$ cat src/rtl/alarm_pkg.sv
// Shared definitions for the alarm bell controller: the FSM state encoding,
// time constants and the counter widths.
//
// Optional feature macro: HOURLY_CHIME_EN adds the CHIME state. When it is
// undefined, the state is not part of the encoding.
package alarm_pkg;

  localparam int SEC_PER_MIN = 60;
  // The largest load is 59 min * 60 s = 3540, so 12 bits are enough.
  localparam int SEC_CNT_W   = 12;
  localparam int BEEP_CNT_W  = 24;

  typedef enum logic [1:0] {
    ST_IDLE   = 2'd0,
    ST_RING   = 2'd1,
    ST_SNOOZE = 2'd2
`ifdef HOURLY_CHIME_EN
    , ST_CHIME  = 2'd3
`endif
  } state_t;

endpackage

$ cat src/rtl/beep_gen.sv
// Beep generator for the alarm bell controller. A phase counter toggles a
// square wave every BEEP_HALF clocks. The wave starts high on every (re)start.
// The registered bell_out is the wave gated by the audible enable.
//
// Ports:
//   clk_50M   in  system clock
//   rst_n     in  asynchronous active-low reset
//   start     in  restart the phase counter with the phase high
//   en        in  FSM is in an audible state (RING or CHIME)
//   bell_out  out gated beep drive (registered)
module beep_gen
  import alarm_pkg::*;
#(
  parameter int BEEP_HALF = 12_500_000
) (
  input  logic clk_50M,
  input  logic rst_n,
  input  logic start,
  input  logic en,
  output logic bell_out
);

  localparam logic [BEEP_CNT_W-1:0] HALF_LAST = BEEP_CNT_W'(BEEP_HALF - 1);

  logic [BEEP_CNT_W-1:0] beep_cnt;
  logic                  phase;

  always_ff @(posedge clk_50M or negedge rst_n) begin
    if (!rst_n) begin
      beep_cnt <= '0;
      phase    <= 1'b0;
      bell_out <= 1'b0;
    end else begin
      if (start) begin
        beep_cnt <= '0;
        phase    <= 1'b1;
      end else if (en) begin
        if (beep_cnt == HALF_LAST) begin
          beep_cnt <= '0;
          phase    <= ~phase;
        end else begin
          beep_cnt <= beep_cnt + 1'b1;
        end
      end else begin
        beep_cnt <= '0;
      end
      bell_out <= phase & en;
    end
  end

endmodule

$ cat src/rtl/alarm_bell_ctrl.sv
// Alarm bell controller. It has a bank of NUM_ALARMS alarm channels (hour,
// minute, arm) and an FSM that rings, snoozes and stops. A beep generator
// drives the bell output.
//
// Optional feature macro: HOURLY_CHIME_EN. With it defined, the controller
// chimes for RING_SEC seconds at every full hour when no alarm matches.
//
// Ports:
//   clk_50M                         in   system clock
//   rst_n                           in   asynchronous active-low reset
//   sec_tick                        in   one-cycle pulse per second
//   hour_time/minute_time/second_time in binary current time
//   wr_en/wr_idx/wr_hour/wr_minute/wr_arm in  alarm channel write port
//   snooze, stop                    in   one-cycle user pulses
//   bell_out                        out  gated beep drive
//   ringing                         out  FSM is in RING
//   active_idx                      out  channel that is ringing or snoozed
//   snooze_cnt                      out  snoozes used by the current event
module alarm_bell_ctrl
  import alarm_pkg::*;
#(
  parameter int NUM_ALARMS = 4,
  parameter int RING_SEC   = 6,
  parameter int SNOOZE_MIN = 5,
  parameter int MAX_SNOOZE = 3,
  parameter int BEEP_HALF  = 12_500_000
) (
  input  logic       clk_50M,
  input  logic       rst_n,
  input  logic       sec_tick,
  input  logic [7:0] hour_time,
  input  logic [7:0] minute_time,
  input  logic [7:0] second_time,
  input  logic       wr_en,
  input  logic [2:0] wr_idx,
  input  logic [7:0] wr_hour,
  input  logic [7:0] wr_minute,
  input  logic       wr_arm,
  input  logic       snooze,
  input  logic       stop,
  output logic       bell_out,
  output logic       ringing,
  output logic [2:0] active_idx,
  output logic [1:0] snooze_cnt
);

  localparam logic [SEC_CNT_W-1:0] RING_LOAD   = SEC_CNT_W'(RING_SEC);
  localparam logic [SEC_CNT_W-1:0] SNOOZE_LOAD = SEC_CNT_W'(SNOOZE_MIN * SEC_PER_MIN);

  // Channel bank
  logic [7:0]            ch_hour   [NUM_ALARMS];
  logic [7:0]            ch_minute [NUM_ALARMS];
  logic [NUM_ALARMS-1:0] ch_arm;

  // A write only lands when wr_idx equals an existing channel, so indices at
  // or above NUM_ALARMS are dropped.
  always_ff @(posedge clk_50M or negedge rst_n) begin
    if (!rst_n) begin
      for (int i = 0; i < NUM_ALARMS; i++) begin
        ch_hour[i]   <= '0;
        ch_minute[i] <= '0;
      end
      ch_arm <= '0;
    end else if (wr_en) begin
      for (int i = 0; i < NUM_ALARMS; i++) begin
        if (wr_idx == 3'(i)) begin
          ch_hour[i]   <= wr_hour;
          ch_minute[i] <= wr_minute;
          ch_arm[i]    <= wr_arm;
        end
      end
    end
  end

  // Match detection: the loop runs downwards so the lowest index wins.
  logic       hit;
  logic [2:0] hit_idx;
  logic       alarm_match;

  always_comb begin
    hit     = 1'b0;
    hit_idx = '0;
    for (int i = NUM_ALARMS - 1; i >= 0; i--) begin
      if (ch_arm[i] && ch_hour[i] == hour_time && ch_minute[i] == minute_time) begin
        hit     = 1'b1;
        hit_idx = 3'(i);
      end
    end
  end

  assign alarm_match = sec_tick && (second_time == 8'd0) && hit;

`ifdef HOURLY_CHIME_EN
  logic top_of_hour;
  assign top_of_hour = sec_tick && (minute_time == 8'd0) && (second_time == 8'd0);
`endif

  // Disarming the channel that owns the current event cancels the event.
  logic disarm_kill;
  assign disarm_kill = wr_en && !wr_arm && (wr_idx == active_idx);

  // FSM
  state_t               state, state_nxt;
  logic [SEC_CNT_W-1:0] sec_cnt, sec_cnt_nxt;
  logic [2:0]           idx_nxt;
  logic [1:0]           snz_nxt;
  logic                 expire;
  logic                 can_snooze;

  // A count of 1 on a tick means this tick is the final second.
  assign expire     = (sec_cnt <= SEC_CNT_W'(1));
  assign can_snooze = (32'(snooze_cnt) < MAX_SNOOZE);

  always_ff @(posedge clk_50M or negedge rst_n) begin
    if (!rst_n) begin
      state      <= ST_IDLE;
      sec_cnt    <= '0;
      active_idx <= '0;
      snooze_cnt <= '0;
    end else begin
      state      <= state_nxt;
      sec_cnt    <= sec_cnt_nxt;
      active_idx <= idx_nxt;
      snooze_cnt <= snz_nxt;
    end
  end

  always_comb begin
    state_nxt   = state;
    sec_cnt_nxt = sec_cnt;
    idx_nxt     = active_idx;
    snz_nxt     = snooze_cnt;
    case (state)
      ST_IDLE: begin
        if (alarm_match) begin
          state_nxt   = ST_RING;
          idx_nxt     = hit_idx;
          snz_nxt     = '0;
          sec_cnt_nxt = RING_LOAD;
        end
`ifdef HOURLY_CHIME_EN
        else if (top_of_hour) begin
          state_nxt   = ST_CHIME;
          sec_cnt_nxt = RING_LOAD;
        end
`endif
      end
      ST_RING: begin
        if (stop || disarm_kill) begin
          state_nxt   = ST_IDLE;
          sec_cnt_nxt = '0;
        end else if (snooze) begin
          if (can_snooze) begin
            state_nxt   = ST_SNOOZE;
            snz_nxt     = snooze_cnt + 2'd1;
            sec_cnt_nxt = SNOOZE_LOAD;
          end else begin
            state_nxt   = ST_IDLE;
            sec_cnt_nxt = '0;
          end
        end else if (sec_tick) begin
          if (expire) begin
            state_nxt   = ST_IDLE;
            sec_cnt_nxt = '0;
          end else begin
            sec_cnt_nxt = sec_cnt - 1'b1;
          end
        end
      end
      ST_SNOOZE: begin
        if (stop || disarm_kill) begin
          state_nxt   = ST_IDLE;
          sec_cnt_nxt = '0;
        end else if (sec_tick) begin
          if (expire) begin
            state_nxt   = ST_RING;
            sec_cnt_nxt = RING_LOAD;
          end else begin
            sec_cnt_nxt = sec_cnt - 1'b1;
          end
        end
      end
`ifdef HOURLY_CHIME_EN
      ST_CHIME: begin
        // A real alarm preempts the chime. Snooze has no meaning here.
        if (alarm_match) begin
          state_nxt   = ST_RING;
          idx_nxt     = hit_idx;
          snz_nxt     = '0;
          sec_cnt_nxt = RING_LOAD;
        end else if (stop) begin
          state_nxt   = ST_IDLE;
          sec_cnt_nxt = '0;
        end else if (sec_tick) begin
          if (expire) begin
            state_nxt   = ST_IDLE;
            sec_cnt_nxt = '0;
          end else begin
            sec_cnt_nxt = sec_cnt - 1'b1;
          end
        end
      end
`endif
      default: begin
        state_nxt   = ST_IDLE;
        sec_cnt_nxt = '0;
      end
    endcase
  end

  assign ringing = (state == ST_RING);

  // Beep control: the wave restarts whenever the FSM moves into an audible
  // state, including CHIME -> RING.
  logic audible, audible_nxt, beep_start;

`ifdef HOURLY_CHIME_EN
  assign audible     = (state == ST_RING) || (state == ST_CHIME);
  assign audible_nxt = (state_nxt == ST_RING) || (state_nxt == ST_CHIME);
`else
  assign audible     = (state == ST_RING);
  assign audible_nxt = (state_nxt == ST_RING);
`endif

  assign beep_start = audible_nxt && (state_nxt != state);

  beep_gen #(
    .BEEP_HALF(BEEP_HALF)
  ) u_beep_gen (
    .clk_50M (clk_50M),
    .rst_n   (rst_n),
    .start   (beep_start),
    .en      (audible),
    .bell_out(bell_out)
  );

endmodule
$ cat config.mk
export PLATFORM = asap7
export DESIGN_NAME = alarm_bell_ctrl
export DESIGN_NICKNAME = d
export VERILOG_FILES = /design/src/rtl/alarm_pkg.sv /design/src/rtl/beep_gen.sv /design/src/rtl/alarm_bell_ctrl.sv
export SDC_FILE = /design/constraint.sdc
export NUM_CORES = 1
export LEC_CHECK = 0
export BUFFER_PORTS_ARGS = -buffer_cell BUFx2_ASAP7_75t_R
export CORE_ASPECT_RATIO = 1.4
export CORE_UTILIZATION = 55
export CORNER = TC
export CTS_CLUSTER_SIZE = 14
export DETAILED_ROUTE_END_ITERATION = 6
export PLACE_DENSITY = 0.74
export SLEW_MARGIN = 25
export SYNTH_ARGS = -nofsm -noshare
export SYNTH_HDL_FRONTEND = slang
export SYNTH_SLANG_ARGS = --single-unit
$ cat constraint.sdc
# times in ps, capacitances in fF
create_clock -name clk_50M -period 510 [get_ports clk_50M]
set_input_delay 51 -clock clk_50M [delete_from_list [all_inputs] [get_ports clk_50M]]
set_output_delay 51 -clock clk_50M [all_outputs]
set_load 2 [all_outputs]
Word level (Yosys, flattened, before mapping)
Index checks and enable logic that the tools add are counted.

storage, ports and cells
  register bits = 113
  input port bits = 50
  output and inout port bits = 7
  word-level logic and storage cells = 117

cells by class
  $add $sub $neg = 3
  $lt $le $gt $ge = 2
  eq/ne operators = 23
  mux-type cells = 39
  bitwise operators = 2
  reductions and logical operators = 29

operators with widths
  kind                   count
  $mux 12                8
  $mux 24                3
  $eq 8x8->1             8
  $pmux 12 s3            1
  $mux 2                 14
  $add 24x1->24 const B  1
  $eq 24x24->1 const B   1
  $logic_and 1x1->1      13
  $le 12x1->1 const B    1
  $reduce_and 2->1       6
  $sub 12x1->12 const B  1
  $mux 3                 3
  $mux 9                 1
  $logic_not 8->1        1
  $ne 2x2->1 const B     4
  $mux 1                 7
  $eq 3x2->1 const B     2
  $pmux 2 s3             1
  $reduce_bool 2->1      3
  $reduce_and 5->1       1
  $eq 2x1->1 const B     2
  $ne 4x4->1 const B     1
  $pmux 2 s2             1
  $eq 3x1->1 const B     1
  13 further kinds       13

Depth between registers and ports, before layout
Gate-level depths: netlist of run 1.

  depth in word-level cells = 14
  depth in mapped cells = 9
  mapped depth without buffers = 7

Modules after synthesis
From an unflattened synthesis of run 1, not the netlist that was laid out.

second synthesis, totals
  cells, all modules = 595
  area total of the unflattened synthesis = 91.621 um^2

modules (own cells, without submodules)
  module           times used  cells an instance  area each (um^2)  sequential area each (um^2)
  alarm_bell_ctrl  1           474                72.827            32.601
  beep_gen         1           121                18.794            9.856

Least setup slack after synthesis of run 1
Ideal clock, no wire load.

  kind = flip-flop to flip-flop
  start = register u_beep_gen.beep_cnt[0]
  end = register u_beep_gen.beep_cnt[21]
  setup time = 19.9 ps
  data arrival time = 370.8 ps
  data required time = 490.1 ps
  path slack = 119.3 ps
  cell stages (with the launch flop) = 9
  buffers on the path = 1
  clock period less this slack = 390.7 ps
  cells stage by stage = DFFASRHQNx1 -> OR5x1 -> BUFx6f -> OR4x1 -> OR5x1 -> OR2x2 -> OR3x1 -> NAND2x1 -> AND3x2

on the way
  word-level cells in the longest chain between the ends = 4
  elaborated cells on any way between the ends = 5
  classes of those cells = add/sub (1); eq/ne (1); mux (3)

RTL lines
  element                                               RTL line                        source
  start, declared                                       beep_gen.sv:25                  logic [BEEP_CNT_W-1:0] beep_cnt;
  start signal, assigned                                beep_gen.sv:42                  beep_cnt <= beep_cnt + 1'b1;
  $add 24x1->24 / $eq 24x24->1 (equally long branches)  beep_gen.sv:42, beep_gen.sv:38
  $mux 24 *                                             beep_gen.sv:38                  if (beep_cnt == HALF_LAST) begin
  $mux 24 *                                             beep_gen.sv:37                  end else if (en) begin
  $mux 24 *                                             beep_gen.sv:34                  if (start) begin

Mark *: on every way between the ends. The rest lies on a longest branch, timed or not.
A chain may end at the register's enable or synchronous reset.

Final worst setup path of run 1
Same ends and word-level chain as after synthesis.

==> summary.md, run 1 <==
| Metric | Value |
|---|---|
| Final hold violations | `0` |
| Relative slew slack | `54.5%` |
| Clock latency at the later pin of the worst-skew pair | `70 ps` |
| Wire per inst | `2.00 um` |
| Initial core utilization | `56.0%` |
| I/O pin count | `57` |
| Die Span X | `12.7 um` |
| Crit path arrival time | `479 ps` |
| Area after DPL | `99.4 um2` |
| Cell Pwr Density | `6310 mW/mm2` |
| Drc violations | `0` |
| Vias in the first global route | `5,668` |
| Via count | `5,937` |
| Reg2reg path depth | `7` |
| Final worst slack | `83.3 ps` |
| Total CTS buffers | `9` |
| Seq cells post-synth | `112` |
| Fmax | `2340 MHz` |
| Worst hold path cell count | `2` |
| Period minus WS final | `427 ps` |
| CTS H-tree lvls | `3` |
| Slew @ Worst Pin | `145 ps` |
| Status | `finished clean` |
| Sum Neg Setup Slack | `0 ps` |
| Setup violations, final | `0` |
| Design area | `103 um2` |
| Clock slew at reported path FFs | `33 ps` |
| Commonest non-fill, non-tap cells in the layout | `DFFASRHQNx1 (112), TIEHIx1 (112), NAND2x1 (75)` |
| Port buffer count | `55` |
| Post-CTS Resized | `0` |
| RSZ-0062 raised after global routing | `false` |
| Post-route ant nets | `0` |
| Slack of the worst reg-to-reg path | `83 ps` |
| Total grt overflow | `0` |
| Reg-to-reg startpoint | `u_beep_gen.beep_cnt[0]$_DFF_PN0_` |
| Root Buffer Master | `BUFx4` |
| Vias/cell | `6.86` |
| Cells after Synth | `579` |
| Layout cell share with drive strength beyond 1 | `30.2%` |
| Leak | `68.0 nW` |
| Core Region | `159 um2` |
| First-pass GRT wire length | `2.75 mm` |
| CTS tree | `done` |
| # clock sinks | `112` |
| Area Growth Syn to Fin | `16.0%` |
| FILL cells | `845` |
| Die ar. | `217 um2` |
| Distinct cell type count after synthesis | `33` |
| ANT cells | `0` |
| First-pass DRT Iterations | `3` |
| Critical Path End | `u_beep_gen.beep_cnt[21]$_DFF_PN0_` |
| Peak VDD IR | `2880 uV` |
| Clk_skew | `6.87 ps` |
| WHS | `3.22 ps` |
| Max-slew violations | `0` |
| Worst setup startpoint | `u_beep_gen.beep_cnt[0]$_DFF_PN0_` |
| Synth warnings | `1` |
| Post-layout total power | `651 uW` |
| Fin crit share | `83.7%` |
| Top cell type's share of synthesized area | `47.8%` |
| CTS Buffer Depth | `2` |
| Tightest Hold Check Type | `primary input to flop` |
| Seq/Total Area, Yosys | `47.8%` |
| Row cnt | `55` |
| Synthesized area | `88.9 um2` |
| Cell taking the most area after synthesis | `DFFASRHQNx1` |
| Largest net degree at the start of global routing | `65` |
| GRT Total Usage | `9.91%` |
| Setup Fix Bufs, Post-CTS | `0` |
| Critical Path Source Type | `flop` |
| FF-to-FF End | `u_beep_gen.beep_cnt[21]$_DFF_PN0_` |
| CP max FO | `9` |
| Final wirelength | `1.73 mm` |
| Post-DP HPWL | `1.27 mm` |
| Syn avg cell area | `0.153 um2` |
| Hold path startpoint | `wr_hour[6]` |
| GPL Wtd Cong | `0.537` |
| Starting DRT DRC Count | `119` |
| Max Cap Viol | `0` |
| Die Y | `17.0 um` |
| Final #Nets | `801` |
| Setup WS pre-CTS | `91.5 ps` |
| Req. time, crit path | `562 ps` |
| Crit end category | `flop` |
| Worst Setup Path Type | `flop to flop` |
| Area contributors post-synth | `DFFASRHQNx1 (48%), XNOR2x2 (8.1%), NAND2x1 (7.4%)` |
==> synth_stat cells <==
cell type,instances
NOR2x1,34
AO22x1,7
OR5x1,9
AND4x1,8
BUFx2,27
AO21x1,39
NOR3x1,1
XNOR2x1,1
OA21x2,60
OA211x2,1
OA33x2,2
AND2x2,8
AND5x1,3
OR2x2,7
AND3x2,2
INVx1,31
OAI22x1,3
TIEHIx1,1
DFFASRHQNx1,112
AO221x1,4
AND3x1,29
OR4x1,13
XOR2x2,8
AOI21x1,9
TIELOx1,1
BUFx6f,1
OR3x1,21
AO32x1,3
AOI211x1,1
NAND2x1,75
OAI21x1,12
OA222x2,1
XNOR2x2,45
==> through the flow <==
step | std cells | utilization (%)
final | 866 | 64.9
after CTS | 854 | 64.0
after global routing | 866 | 64.9
after detailed placement | 832 | 62.6
after floorplan | 690 | -
after global placement | 832 | 62.6
==> worst min path at each step <==
stage	to	slack [ps]
final	ch_hour[6]$_DFFE_PN0P_	3
after global routing	ch_hour[6]$_DFFE_PN0P_	0.003
after CTS	ch_minute[0]$_DFFE_PN0P_	0.7
after detailed placement	sec_cnt[11]$_DFFE_PN0P_	58
after global placement	sec_cnt[11]$_DFFE_PN0P_	58
after floorplan	active_idx[0]$_DFFE_PN0P_	30
==> state kept, by name, indices dropped and copies added, names as in the netlist <==
| register | flops |
|---|---|
| active_idx | 2 |
| ch_arm | 4 |
| ch_hour | 32 |
| ch_minute | 32 |
| sec_cnt | 12 |
| snooze_cnt | 2 |
| state | 2 |
| u_beep_gen.beep_cnt | 24 |
| u_beep_gen.bell_out | 1 |
| u_beep_gen.phase | 1 |
==> power breakdown <==
part	switching (mW)	internal [mW]
Sequential	0.0436	0.260
Clock	0.0919	0.0538
Combinational	0.0834	0.118
==> logic make-up after synthesis <==
| kind of cell | Yosys count | synth area share, % |
|---|---|---|
| AOI/OAI and AO/OA | 142 | 16.9 |
| buffers and inverters | 59 | 3.91 |
| DFF | 112 | 47.8 |
| other | 2 | 0.0985 |
| and+or+nand+nor | 210 | 21.5 |
| xor gates and xnor gates | 54 | 9.76 |
==> what timing repair did <==
action,CTS,global route
setup endpoints to repair,0,0
hold buffers,6,10
endpoints found under the hold margin,6,50
==> metal layers <==
layer  wire length (um)  up-vias  share of wire (%)  GRT usage, %
M7                    0        -                  0             0
M6                    0        0                  0             0
M5                   58        0                3.3          3.33
M4                  116       39                6.7          1.92
M3                  957      273                 55          22.0
M2                  600     3409                 35          21.0
M1                    -     2216                  -             -
==> worst max-delay path: stages (launching register included) <==
cell         delay (ps)
DFFASRHQNx1          81
OR5x1                83
OR4x1                63
OR5x1                64
OR2x2                38
OR3x1                37
NAND2x1              14
AND3x2               29
==> area by class of cell <==
type                            count  area, um2  share of cell area, %
Multi-Input combinational cell    406       42.8                   41.6
Sequential cell                   112       42.5                   41.2
Tie cell                          113       4.94                   4.80
Timing Repair Buffer               78       6.39                   6.20
Tap cell                          110       3.21                   3.11
Inverter                           31       1.36                   1.32
Clock inverter                      5      0.569                  0.552
Clock buffer                       11       1.30                   1.26
No activity file was read; power rests on OpenSTA's default activity.
==> run 2: changes to the inputs <==
==> constraint.sdc (replaced) <==
# times in ps, capacitances in fF
create_clock -name clk_50M -period 430 [get_ports clk_50M]
set_input_delay 43 -clock clk_50M [delete_from_list [all_inputs] [get_ports clk_50M]]
set_output_delay 43 -clock clk_50M [all_outputs]
set_load 2 [all_outputs]
==> run 2 against run 1 <==
  * Die area stayed put
  * Clock power is 9.6% higher
  * Global-route usage is 0.17 points higher
  * Sequential share of layout area hardly changed
  * Routed wire length is 0.75% lower
  * First-iteration DRC count is 46% higher
  * Flip-flop and latch count stayed put
  * Utilization hardly changed
  * Largest power group unchanged
==> summary.md, run 2 (synthesis gave the netlist of run 1 again) <==
| Metric | Value |
|---|---|
| Fin crit share | `91.3% (+7.6 points)` |
| Clock slew at reported path FFs | `33 ps (about the same)` |
| Largest net degree at the start of global routing | `53 (-18%)` |
| Die ar. | `217 um2 (unchanged)` |
| CTS Buffer Depth | `2 (unchanged)` |
| Busiest grt layer | `M3` |
| Wire per inst | `1.97 um (-1.4%)` |
| FF-to-FF End | `sec_cnt[1]$_DFFE_PN0P_` |
| Final #Nets | `807 (+0.75%)` |
| ANT cells | `0 (unchanged)` |
| # clock sinks | `112 (unchanged)` |
| Sum Neg Setup Slack | `0 ps (unchanged)` |
| Vias/cell | `6.93 (+1.1%)` |
| # hold bufs at CTS | `18 (+12)` |
| Peak VDD IR | `3110 uV (+7.8%)` |
| Post-DP HPWL | `1.27 mm (about the same)` |
| Final hold violations | `0 (unchanged)` |
| First-pass DRT Iterations | `4 (+1)` |
| I/O pin count | `57 (unchanged)` |
| Worst Setup Path Type | `flop to flop` |
| Post-CTS Resized | `0 (unchanged)` |
| Critical Path Source Type | `flop` |
| Root Buffer Master | `BUFx4` |
| Crit path arrival time | `446 ps (-33 ps)` |
| Final core utilization | `64.9% (about the same)` |
| Starting DRT DRC Count | `174 (+46%)` |
| Initial core utilization | `56.0% (unchanged)` |
| Biggest regs | `ch_hour (32), ch_minute (32), u_beep_gen.beep_cnt (24)` |
| Hold path startpoint | `sec_tick` |
| Reg2reg path depth | `7 (unchanged)` |
| Via count | `6,043 (+1.8%)` |
| Req. time, crit path | `483 ps (-79 ps)` |
| Tightest Hold Check Type | `primary input to flop` |
| Leak | `67.5 nW (-0.71%)` |
| CP max FO | `14 (+5)` |
| Row cnt | `55 (unchanged)` |
| Register area | `42.5 um2 (unchanged)` |
| Total CTS buffers | `9 (unchanged)` |
| Status | `finished clean` |
| Worst hold path cell count | `3 (+1)` |
| GPL Wtd Cong | `0.547 (+1.8%)` |
| Final wirelength | `1.72 mm (-0.75%)` |
| Slack of the worst reg-to-reg path | `37 ps (-46 ps)` |
| RSZ-0062 raised after global routing | `false` |
| Setup violations, final | `0 (unchanged)` |
| M2 Use GR | `21.2% (+0.18 points)` |
| GRT Total Usage | `10.1% (+0.17 points)` |
| Post-route ant nets | `0 (unchanged)` |
| Multi-input logic area | `42.8 um2 (unchanged)` |
| M3 usage in global routing | `22.6% (+0.59 points)` |
| Drc violations | `0 (unchanged)` |
| Layout cell share with drive strength beyond 1 | `30.7% (+0.55 points)` |
| Relative slew slack | `44.9% (-9.6 points)` |
| Clk_skew | `5.94 ps (-0.928 ps)` |
| Fmax | `2550 MHz (+8.7%)` |
| CTS H-tree lvls | `3 (unchanged)` |
| Max Cap Viol | `0 (unchanged)` |
| Die Y | `17.0 um (unchanged)` |
| Crit end category | `flop` |
| Vias in the first global route | `5,783 (+2.0%)` |
| CTS tree | `done` |
| Clock latency at the later pin of the worst-skew pair | `69 ps (about the same)` |
| Slew @ Worst Pin | `176 ps (+30.9 ps)` |
| Max-slew violations | `0 (unchanged)` |
| Die Span X | `12.7 um (unchanged)` |
| Hold path endpoint | `state[1]$_DFF_PN0_` |
| Reg-to-reg startpoint | `ch_minute[6]$_DFFE_PN0P_` |
| Total grt overflow | `0 (unchanged)` |
| Core Region | `159 um2 (unchanged)` |
| Period minus WS final | `393 ps (-34.0 ps)` |
| Area Growth Syn to Fin | `15.9% (about the same)` |
| First-pass GRT wire length | `2.82 mm (+2.4%)` |
| Port buffer count | `55 (unchanged)` |
| FILL cells | `829 (-1.9%)` |
| Grt M4 use | `1.90% (-0.018 points)` |
| Cell Pwr Density | `7370 mW/mm2 (+17%)` |
| Setup Fix Bufs, Post-CTS | `0 (unchanged)` |
| Commonest non-fill, non-tap cells in the layout | `DFFASRHQNx1 (112), TIEHIx1 (112), NAND2x1 (75)` |
-- run 2: changes by cell type in the layout (fill, tap and decap cells not counted) --
cell          change
BUFx3             +6
BUFx2             +4
BUFx16f           -2
BUFx10            -1
BUFx6f            -1
CKINVDCx5p33      +1
INVx3             +1
INVx4             +1
INVx5             -1
INVx6             -1
INVx8             -1
-- run 2: layout make-up --
cell class	instances	share of cell area, %
clock buffers	11	1.13
clock inverters	5	0.665
inverters	31	1.32
multi-input cells	406	41.6
flip-flops and latches	112	41.2
well taps	110	3.11
tie cells	113	4.80
repair buffers	84	6.16
-- run 2: metrics by stage --
step | setup WS (ps) | hold WS [ps] | power [mW] | area (um2) | instances
after CTS | 37.8 | 3.48 | 0.760 | 103 | 871
after global placement | 49.9 | 57.5 | 0.599 | 99.8 | 837
after floorplan | 39.3 | 21.8 | 0.556 | 93.7 | 690
after detailed placement | 45.3 | 56.1 | 0.602 | 99.8 | 837
after global routing | 29.2 | 2.52 | 0.785 | 103 | 872
final | 37.3 | 6.08 | 0.759 | 103 | 872
-- run 2: per-layer routing --
| metal | up-vias | part of all wire [%] | routed length [um] |
|---|---|---|---|
| M1 | 2228 | - | - |
| M2 | 3385 | 33 | 562 |
| M3 | 380 | 55 | 945 |
| M4 | 50 | 8.5 | 146 |
| M5 | 0 | 3.8 | 66 |
| M6 | 0 | 0 | 0 |
| M7 | - | 0 | 0 |
-- run 2: worst max-delay path by stage --
stage                                                 from                                end  slack [ps]
after global routing      u_beep_gen.beep_cnt[0]$_DFF_PN0_  u_beep_gen.beep_cnt[17]$_DFF_PN0_          29
after CTS                 u_beep_gen.beep_cnt[0]$_DFF_PN0_  u_beep_gen.beep_cnt[17]$_DFF_PN0_          38
after detailed placement                    minute_time[6]             sec_cnt[1]$_DFFE_PN0P_          45
after floorplan           u_beep_gen.beep_cnt[0]$_DFF_PN0_  u_beep_gen.beep_cnt[21]$_DFF_PN0_          39
after global placement                      minute_time[6]             sec_cnt[1]$_DFFE_PN0P_          50
final                             ch_minute[6]$_DFFE_PN0P_             sec_cnt[1]$_DFFE_PN0P_          37
-- run 2: where the power goes --
part | switching, mW | internal [mW]
Combinational | 0.0989 | 0.139
Clock | 0.105 | 0.0548
Sequential | 0.0519 | 0.309
Total | 0.256 | 0.503
-- run 2: worst max-delay path: stages (launching register included) --
cell,delay [ps]
DFFASRHQNx1,70
XNOR2x2,40
OR5x1,47
OR5x1,44
OA33x2,43
AO21x1,56
NAND2x1,44
OA21x2,30
